$ cat src/rtl/sat_counter.sv
// Event counter that sticks at all-ones instead of rolling over.
module sat_counter #(
  parameter int unsigned WRAP_W = 8
) (
  input  logic              clk,
  input  logic              rst,
  input  logic              inc,
  output logic [WRAP_W-1:0] value
);

  logic [WRAP_W-1:0] r_value;

  always_ff @(posedge clk) begin
    if (rst) begin
      r_value <= '0;
    end else if (inc && (r_value != '1)) begin
      r_value <= r_value + WRAP_W'(1);
    end
  end

  assign value = r_value;

endmodule

$ cat config.mk
export PLATFORM = asap7
export DESIGN_NAME = sat_counter
export DESIGN_NICKNAME = d
export VERILOG_FILES = /design/src/rtl/sat_counter.sv
export SDC_FILE = /design/constraint.sdc
export NUM_CORES = 1
export LEC_CHECK = 0
export BUFFER_PORTS_ARGS = -buffer_cell BUFx3_ASAP7_75t_R
export CELL_PAD_IN_SITES_DETAIL_PLACEMENT = 1
export CELL_PAD_IN_SITES_GLOBAL_PLACEMENT = 2
export CORE_MARGIN = 2
export CORE_UTILIZATION = 33
export CORNER = BC
export DETAILED_ROUTE_END_ITERATION = 8
export MAX_ROUTING_LAYER = M5
export PLACE_DENSITY_LB_ADDON = 0.1
export SLEW_MARGIN = 20
export SYNTH_ARGS = -nofsm -noshare
export SYNTH_HDL_FRONTEND = slang
export SYNTH_SLANG_ARGS = --single-unit
$ cat constraint.sdc
# times in ps, capacitances in fF
create_clock -name clk -period 485 [get_ports clk]
set_clock_uncertainty 15 [all_clocks]
set_input_delay 24.25 -clock clk [delete_from_list [all_inputs] [get_ports clk]]
set_output_delay 24.25 -clock clk [all_outputs]
set_load 1 [all_outputs]
$ cat asap7_excerpts/config.mk
# From asap7/config.mk (excerpt)
# A value set with ?= is a default, which the design's own settings replace.
export DONT_USE_CELLS          = *x1p*_ASAP7* *xp*_ASAP7*
export DONT_USE_CELLS          += SDF* ICG*
export MIN_ROUTING_LAYER       ?= M2
export MIN_CLK_ROUTING_LAYER   ?= M4
export MAX_ROUTING_LAYER       ?= M7
$ cat asap7_excerpts/tech.lef
# From asap7/lef/asap7_tech_1x_201209.lef (excerpt)
LAYER M2
  TYPE ROUTING ;
  DIRECTION HORIZONTAL ;
  WIDTH 0.018 ;
  PITCH 0.045 0.036 ;
END M2
LAYER M3
  TYPE ROUTING ;
  DIRECTION VERTICAL ;
  PITCH 0.036 ;
  WIDTH 0.018 ;
END M3
LAYER M4
  TYPE ROUTING ;
  DIRECTION HORIZONTAL ;
  PITCH 0.048 ;
  WIDTH 0.024 ;
END M4
LAYER M5
  TYPE ROUTING ;
  DIRECTION VERTICAL ;
  PITCH 0.048 ;
  WIDTH 0.024 ;
END M5
LAYER M6
  TYPE ROUTING ;
  DIRECTION HORIZONTAL ;
  PITCH 0.064 ;
  WIDTH 0.032 ;
END M6
LAYER M7
  TYPE ROUTING ;
  DIRECTION VERTICAL ;
  PITCH 0.064 ;
  WIDTH 0.032 ;
  TYPE ROUTING ;
  DIRECTION VERTICAL ;
END M7
# From asap7/lef/asap7sc7p5t_28_R_1x_220121a.lef (excerpt)
SITE asap7sc7p5t
  CLASS CORE ;
  SIZE 0.054 BY 0.270 ;
END asap7sc7p5t
$ cat asap7_excerpts/setRC.tcl
# From asap7/setRC.tcl (excerpt)
# Resistance in kohm and capacitance in fF, per um of wire. Final timing uses extracted values instead.
set_layer_rc -layer M2 -resistance 4.62311E-02 -capacitance 1.84542E-01
set_layer_rc -layer M3 -resistance 3.63251E-02 -capacitance 1.53955E-01
set_layer_rc -layer M4 -resistance 2.03083E-02 -capacitance 1.89434E-01
set_layer_rc -layer M5 -resistance 1.93005E-02 -capacitance 1.71593E-01
set_layer_rc -layer M6 -resistance 1.18619E-02 -capacitance 1.76146E-01
set_layer_rc -layer M7 -resistance 1.25311E-02 -capacitance 1.47030E-01
set_wire_rc -signal -resistance 3.23151E-02 -capacitance 1.73323E-01
set_wire_rc -clock -resistance 5.13971E-02 -capacitance 1.44549E-01
$ cat asap7_excerpts/cells.lib
/* Parts of the Liberty data used for synthesis and timing (excerpt, values as in the source). It
   holds, for a selection of cell families, the type with the most total area after synthesis. It
   also covers part of the worst setup path after layout. Delay tables are given for some arcs of
   that path. Further tables are examples, with their first few index points only. Units and nominal
   conditions, the same in each file, are given once. Everything else is left out. */
/* asap7/lib/NLDM/asap7sc7p5t_AO_RVT_FF_nldm_211120.lib.gz */
library (asap7sc7p5t_AO_RVT_FF_nldm_211120) {
  delay_model : table_lookup;
  capacitive_load_unit (1,ff);
  leakage_power_unit : "1pW";
  time_unit : "1ps";
  voltage_unit : "1V";
  nom_temperature : 0;
  nom_voltage : 0.77;
  operating_conditions (PVT_0P77V_0C) {
    process : 1;
    temperature : 0;
    voltage : 0.77;
  }
  cell (AOI211x1_ASAP7_75t_R) {
    area : 0.17496;
    leakage_power () {
      value : 49.4074;
    }
    pin (Y) {
      direction : output;
      function : "(!A1 * !B * !C) + (!A2 * !B * !C)";
    }
    pin (A1) {
      direction : input;
      capacitance : 0.91577;
      rise_capacitance : 0.9071;
      fall_capacitance : 0.91577;
    }
    pin (A2) {
      direction : input;
      capacitance : 0.997;
      rise_capacitance : 0.981187;
      fall_capacitance : 0.997;
    }
    pin (B) {
      direction : input;
      capacitance : 0.975073;
      rise_capacitance : 0.958762;
      fall_capacitance : 0.975073;
    }
    pin (C) {
      direction : input;
      capacitance : 1.05968;
      rise_capacitance : 1.05968;
      fall_capacitance : 1.05803;
    }
  }
}
/* asap7/lib/NLDM/asap7sc7p5t_INVBUF_RVT_FF_nldm_220122.lib.gz */
library (asap7sc7p5t_INVBUF_RVT_FF_nldm_211120) {
  power_lut_template (power_template_7x7_x1) {
    variable_1 : input_transition_time;
    variable_2 : total_output_net_capacitance;
  }
  cell (INVx1_ASAP7_75t_R) {
    area : 0.04374;
    leakage_power () {
      value : 32.6162;
    }
    pin (Y) {
      direction : output;
      function : "!A";
      internal_power () {
        related_pin : "A";
        rise_power (power_template_7x7_x1) {
          index_1 ("5, 10");
          index_2 ("0.72, 1.44");
          values ( \
            "0.156114, 0.160783", \
            "0.150311, 0.153121" \
          );
        }
      }
    }
    pin (A) {
      direction : input;
      capacitance : 0.683716;
      rise_capacitance : 0.683678;
      fall_capacitance : 0.683716;
    }
  }
}
/* asap7/lib/NLDM/asap7sc7p5t_OA_RVT_FF_nldm_211120.lib.gz */
library (asap7sc7p5t_OA_RVT_FF_nldm_211120) {
  lu_table_template (delay_template_7x7_x1) {
    variable_1 : input_net_transition;
    variable_2 : total_output_net_capacitance;
  }
  cell (OA211x2_ASAP7_75t_R) {
    area : 0.11664;
    leakage_power () {
      value : 109.87;
    }
    pin (Y) {
      direction : output;
      function : "(A1 * B * C) + (A2 * B * C)";
      timing () {
        related_pin : "A2";
        timing_sense : positive_unate;
        timing_type : combinational;
        cell_fall (delay_template_7x7_x1) {
          index_1 ("5, 10, 20, 40, 80, 160, 320");
          index_2 ("1.44, 2.88, 5.76, 11.52, 23.04, 46.08, 92.16");
          values ( \
            "22.2619, 25.0591, 29.6048, 37.3094, 51.3001, 78.3218, 131.979", \
            "23.5575, 26.3436, 30.8953, 38.6125, 52.609, 79.6357, 133.335", \
            "26.6167, 29.4031, 33.9049, 41.622, 55.6125, 82.6471, 136.315", \
            "32.2548, 35.0184, 39.5436, 47.3294, 61.2242, 88.2751, 141.917", \
            "40.6716, 43.6046, 48.3554, 56.2732, 70.4795, 97.5142, 151.143", \
            "52.8442, 56.0481, 61.1071, 69.2472, 83.2346, 110.642, 164.012", \
            "70.808, 74.3536, 79.8881, 88.4913, 102.952, 129.892, 183.625" \
          );
        }
      }
    }
    pin (A1) {
      direction : input;
      capacitance : 0.541166;
      rise_capacitance : 0.536639;
      fall_capacitance : 0.541166;
    }
    pin (A2) {
      direction : input;
      capacitance : 0.570419;
      rise_capacitance : 0.570067;
      fall_capacitance : 0.570419;
    }
    pin (B) {
      direction : input;
      capacitance : 0.437017;
      rise_capacitance : 0.437017;
      fall_capacitance : 0.430291;
    }
    pin (C) {
      direction : input;
      capacitance : 0.447261;
      rise_capacitance : 0.447261;
      fall_capacitance : 0.439142;
    }
  }
}
/* asap7/lib/NLDM/asap7sc7p5t_SIMPLE_RVT_FF_nldm_211120.lib.gz */
library (asap7sc7p5t_SIMPLE_RVT_FF_nldm_250407) {
  lu_table_template (delay_template_7x7) {
    variable_1 : input_net_transition;
    variable_2 : total_output_net_capacitance;
  }
  cell (NOR2x1_ASAP7_75t_R) {
    area : 0.08748;
    cell_leakage_power : 45.8729;
    leakage_power () {
      value : 45.8729;
    }
    pin (Y) {
      direction : output;
      function : "(!A * !B)";
    }
    pin (A) {
      direction : input;
      capacitance : 1.08944;
      rise_capacitance : 1.05275;
      fall_capacitance : 1.08944;
    }
    pin (B) {
      direction : input;
      capacitance : 1.10419;
      rise_capacitance : 1.10419;
      fall_capacitance : 1.10223;
    }
  }
  cell (OR3x1_ASAP7_75t_R) {
    area : 0.08748;
    pin (Y) {
      direction : output;
      function : "(A) + (B) + (C)";
      timing () {
        related_pin : "C";
        timing_sense : positive_unate;
        timing_type : combinational;
        cell_fall (delay_template_7x7) {
          index_1 ("5, 10, 20, 40, 80, 160, 320");
          index_2 ("0.72, 1.44, 2.88, 5.76, 11.52, 23.04, 46.08");
          values ( \
            "19.7481, 22.3152, 26.5745, 33.9556, 47.627, 74.3527, 127.546", \
            "20.6325, 23.1986, 27.4568, 34.8433, 48.5186, 75.2448, 128.466", \
            "22.3352, 24.8895, 29.1497, 36.5426, 50.231, 76.9363, 130.167", \
            "24.8863, 27.5249, 31.9081, 39.4055, 53.1461, 79.8719, 133.097", \
            "28.8688, 31.6153, 36.1276, 43.787, 57.6517, 84.5071, 137.781", \
            "35.5537, 38.5003, 43.2339, 51.0964, 65.1403, 92.0723, 145.468", \
            "46.9844, 50.262, 55.4162, 63.687, 78.1133, 105.19, 158.615" \
          );
        }
      }
    }
    pin (A) {
      direction : input;
      capacitance : 0.653695;
      rise_capacitance : 0.653695;
      fall_capacitance : 0.652467;
    }
    pin (B) {
      direction : input;
      capacitance : 0.613187;
      rise_capacitance : 0.60146;
      fall_capacitance : 0.613187;
    }
    pin (C) {
      direction : input;
      capacitance : 0.646268;
      rise_capacitance : 0.633163;
      fall_capacitance : 0.646268;
    }
  }
}
/* asap7/lib/NLDM/asap7sc7p5t_SEQ_RVT_FF_nldm_220123.lib */
library (asap7sc7p5t_SEQ_RVT_FF_nldm_220123) {
  lu_table_template (delay_template_7x7) {
    variable_1 : input_net_transition;
    variable_2 : total_output_net_capacitance;
  }
  power_lut_template (passive_power_template_7x1) {
    variable_1 : input_transition_time;
  }
  cell (DFFHQNx1_ASAP7_75t_R) {
    area : 0.2916;
    leakage_power () {
      value : 150.698;
    }
    pin (QN) {
      direction : output;
      function : "IQN";
      timing () {
        related_pin : "CLK";
        timing_sense : non_unate;
        timing_type : rising_edge;
        cell_fall (delay_template_7x7) {
          index_1 ("5, 10, 20, 40, 80, 160, 320");
          index_2 ("0.72, 1.44, 2.88, 5.76, 11.52, 23.04, 46.08");
          values ( \
            "32.221, 35.789, 41.5655, 50.4255, 65.2031, 92.4605, 145.878", \
            "33.746, 37.3171, 43.095, 51.954, 66.7169, 93.9906, 147.409", \
            "36.461, 40.0331, 45.8049, 54.6668, 69.46, 96.7046, 150.123", \
            "40.3932, 43.9543, 49.7248, 58.5865, 73.3693, 100.627, 154.045", \
            "45.564, 49.1282, 54.8955, 63.7651, 78.5317, 105.809, 159.231", \
            "52.3004, 55.8437, 61.6145, 70.4879, 85.2735, 112.537, 165.966", \
            "60.604, 64.1543, 69.9242, 78.7897, 93.5819, 120.861, 174.31" \
          );
        }
      }
    }
    pin (CLK) {
      direction : input;
      capacitance : 0.52201;
      rise_capacitance : 0.517449;
      fall_capacitance : 0.52201;
      internal_power () {
        when : "(!D * !QN)";
        fall_power (passive_power_template_7x1) {
          index_1 ("5, 10");
          values ( \
            "0.729938, 0.724046" \
          );
        }
      }
    }
    pin (D) {
      direction : input;
      capacitance : 0.62135;
      rise_capacitance : 0.62135;
      fall_capacitance : 0.619256;
    }
    ff (IQN,IQNN) {
      clocked_on : "CLK";
      next_state : "!D";
    }
  }
}
== Use of the excerpt's cells after synthesis ==
{| class="wikitable"
|+ Cells by type
! cell !! number !! total area (sq um)
|-
| DFFHQNx1 || 8 || 2.333
|-
| INVx1 || 10 || 0.437
|-
| AOI211x1 || 2 || 0.350
|-
| NOR2x1 || 4 || 0.350
|-
| OA211x2 || 3 || 0.350
|-
| OR3x1 || 2 || 0.175
|-
| other types (11) || 16 || 1.604
|-
| all cells || 45 || 5.599
|}

== Worst setup path after layout, arc by arc ==
With extracted wires. A load is pins plus wire; the timer also models wire resistance, so a delay can differ from the table's value at that load.

* Path type: register -> register
* Launch clock arrival: 27.5 ps

{| class="wikitable"
|+ Arcs
! cell !! pins !! edge in and out !! wire delay to the input (ps) !! input slew (ps) !! fanout !! load capacitance (fF) !! cell delay (ps)
|-
| DFFHQNx1 || CLK to QN || rise to fall || 0.0 || 11.5 || 6 || 5.55 || 51.4
|-
| OR3x1 || B to Y || fall to fall || 0.5 || 38.6 || 1 || 0.68 || 25.6
|-
| OR4x1 || D to Y || fall to fall || 0.0 || 8.9 || 3 || 3.03 || 34.0
|-
| OR3x1 || C to Y || fall to fall || 0.2 || 22.7 || 2 || 2.06 || 27.0
|-
| OA211x2 || A2 to Y || fall to fall || 0.2 || 16.1 || 1 || 0.85 || 24.3
|}

* Arrival time: 190.8 ps
* Required time: 495.5 ps
* Slack: 304.7 ps

==> run summary <==
The maximum level of the CTS H-tree was 1; the async set-or-reset flop fraction in the synthesized netlist was 0%. The cell area power density is 6323 nW/µm², and the vertical die dimension is 8.118 µm. The number of flip-flops in the largest register is 8. The worst setup path is captured at a flip-flop. Setup violations remaining at the end of the flow were counted as 0.

The tools report the maximum operating frequency as 5.546 GHz. The root buffer cell was BUFx2. The tools report the largest net degree at the start of global routing as 8. The run gives 3.377% as the aggregate global-route resource usage.

Measured against its own limit, the worst slew margin works out to 85.44%. The chip width is 8.118 µm. The clock buffer count from CTS came out at 3.

The run gives 104.5 µm as the HPWL after detailed placement. Before antenna repair, the detailed router went through 2 iterations. Global routing consumed, on the M2 layer, 4.524% of the routing resources. Row generation in the floorplan step produced 14 rows. The post-synth net total is 48. Setup repair after global routing left no endpoint under its margin. Among all flip-flop cells after synthesis, the most frequent one is DFFHQNx1.

The startpoint-to-endpoint class of the critical path was flip-flop to flip-flop. The total overflow left after global routing is 0. For this block, the routed nets add up to 128 µm of wire. The via count of the first global-routing pass is 463. Subtracting the final worst setup slack from the clock period gives 180.3 ps. For the worst path required time, the log shows 495 ps. Number of nets in the final layout: 63. The worst setup path is launched from a flip-flop.

The area overhead of the layout relative to synthesis is 34.11%. After the first detailed-routing iteration, the DRC count stood at 7. For the worst-skew pair, the clock arrives at the later sink with an insertion delay of 28 ps. The run gives 211 µm as the first-pass GRT wire length. For the pin with the worst max-slew slack, the measured transition is 46.61 ps. During placement, the flow inserted port buffers numbering 10. Layer with the highest usage: M3. The number of sinks handled by clock tree synthesis came out at 8. After synthesis the netlist holds a flip-flop and latch count of 8.

Once the clock tree was built, the setup fixing pass inserted 0 buffers. TritonCTS built the clock tree. Synthesis produced 45 cells. The cell area after technology mapping is 5.599 µm², and the fraction of final layout cells with drive strength greater than 1 is 36.21%.

The worst-case IR drop observed on VDD is 1.288 mV. The number of warnings reported in the yosys synthesis log was 1. The top cell types in the final layout, fill and taps aside, are INVx1, BUFx3, DFFHQNx1, NOR2x1, BUFx2.

The die covers 65.90 µm². Including well taps, the total number of placed cells is 82. In this run the worst hold path is classified as input pin to flip-flop.

The critical path arrival was 191 ps; the M4 track demand over resource was 2.396%. The run gives 4.795% as the global routing M3 resource utilization. The analysis attributes to cell leakage a power of 4.287 nW.

The count of nets left with antenna violations once routing finished came out at 0. At the end of routability-driven placement, the weighted congestion stood at 0.5259. The flow ran to the end, and the final reports show no timing, DRC or antenna violations.

The core region is 15.31 µm². Of the available clock period, the critical path in the final layout requires 37.18%. The clock passes through at most 2 buffers.

The setup TNS came out at 0 ps. Dividing the detail-routed via count by the number of cells gives 4.953. Final hold violation count: 0. The antenna diode count was 0; the mean cell area of the mapped netlist was 0.1244 µm².

Sequential cells were found to cover 41.67% of the synthesized design area. Of all nets on the critical path, the largest fanout is 6. Synthesis instantiated 17 different standard cells from the library. After detailed routing, the average wire length per cell comes to 1.488 µm. The logs give 0 for the max-cap violation count and 11 for the number of I/O pins.

The number of vias in the routed layout was 426; the total count of max-transition violations in the final report was 0. The starting density of the core is 36.57%, and the final standard cell count with taps included and fillers excluded is 86. Clock-pin slew was measured on the worst setup and hold paths at 12 ps. The run gives 0 as the number of remaining DRC errors.
[worst paths after layout]
check / from / endpoint / slack [ps] / depth (start not counted)
worst max register to register: value[3] / value[6] / 305 / 4
worst min register to register: value[7] / value[7] / 25 / 1
worst min-delay path: rst / value[7] / 2 / 3
worst max-delay path: value[3] / value[6] / 305 / 4
[stage by stage]
stage | hold WS (ps) | power (mW) | setup WS (ps) | instance area (µm²) | utilization [%]
2_1_floorplan | 3.984 | 0.02937 | 306.8 | 5.599 | -
3_3_place_gp | 19.92 | 0.03123 | 303.9 | 7.217 | 47.14
3_5_place_dp | 20.54 | 0.03136 | 299.7 | 7.217 | 47.14
4_1_cts | 2.238 | 0.04766 | 304.4 | 7.509 | 49.05
5_1_grt | 2.126 | 0.04916 | 301.3 | 7.509 | 49.05
6_report | 1.962 | 0.04748 | 304.7 | 7.509 | 49.05
[kinds of logic (layout without fill, tap and decap cells)]
kind of cell	count (synthesis)	in the layout	share of synthesized area, %
simple gates	16	16	26.56
buf+inv	11	24	9.115
compound gates	9	9	19.79
flops	8	8	41.67
xor+xnor	1	1	2.865
[Yosys cell counts, types with 2 or more instances]
library cell | count | area, µm²
AND2x2 | 2 | 0.1750
AND3x1 | 2 | 0.1750
DFFHQNx1 | 8 | 2.333
AO21x1 | 2 | 0.1750
OR4x1 | 3 | 0.3062
OR3x1 | 2 | 0.1750
OA211x2 | 3 | 0.3499
AOI211x1 | 2 | 0.3499
NOR2x1 | 4 | 0.3499
INVx1 | 10 | 0.4374
[area by class of cell]
cell class / instances / area [µm²]
clock buffers: 3 / 0.2187
flip-flops and latches: 8 / 2.333
inverters: 10 / 0.4374
repair buffers: 11 / 0.9477
multi-input cells: 26 / 2.756
fillers: 113 / 7.800
well taps: 28 / 0.8165
[per-layer routing]
layer | wire length (µm) | part of all wire, %
M7 | 0 | 0
M6 | 0 | 0
M5 | 2 | 1.6
M4 | 17 | 13
M3 | 60 | 47
M2 | 47 | 37
[worst max-delay path: stages (launching register included)]
cell and delay (ps):
DFFHQNx1 51, OR3x1 26, OR4x1 34, OR3x1 27, OA211x2 24
[report_power, final]
group	internal (mW)	switching (mW)
sequential	0.0256	0.000943
combinational	0.00219	0.00202
clock	0.00829	0.00841
total	0.0361	0.0114
[repair_timing]
| action | CTS | global route |
|---|---|---|
| gates resized for setup | 0 | 0 |
| hold endpoints to repair | 3 | 0 |
| hold buffers | 1 | 0 |
Note: power is estimated with default switching activity, not from simulation.
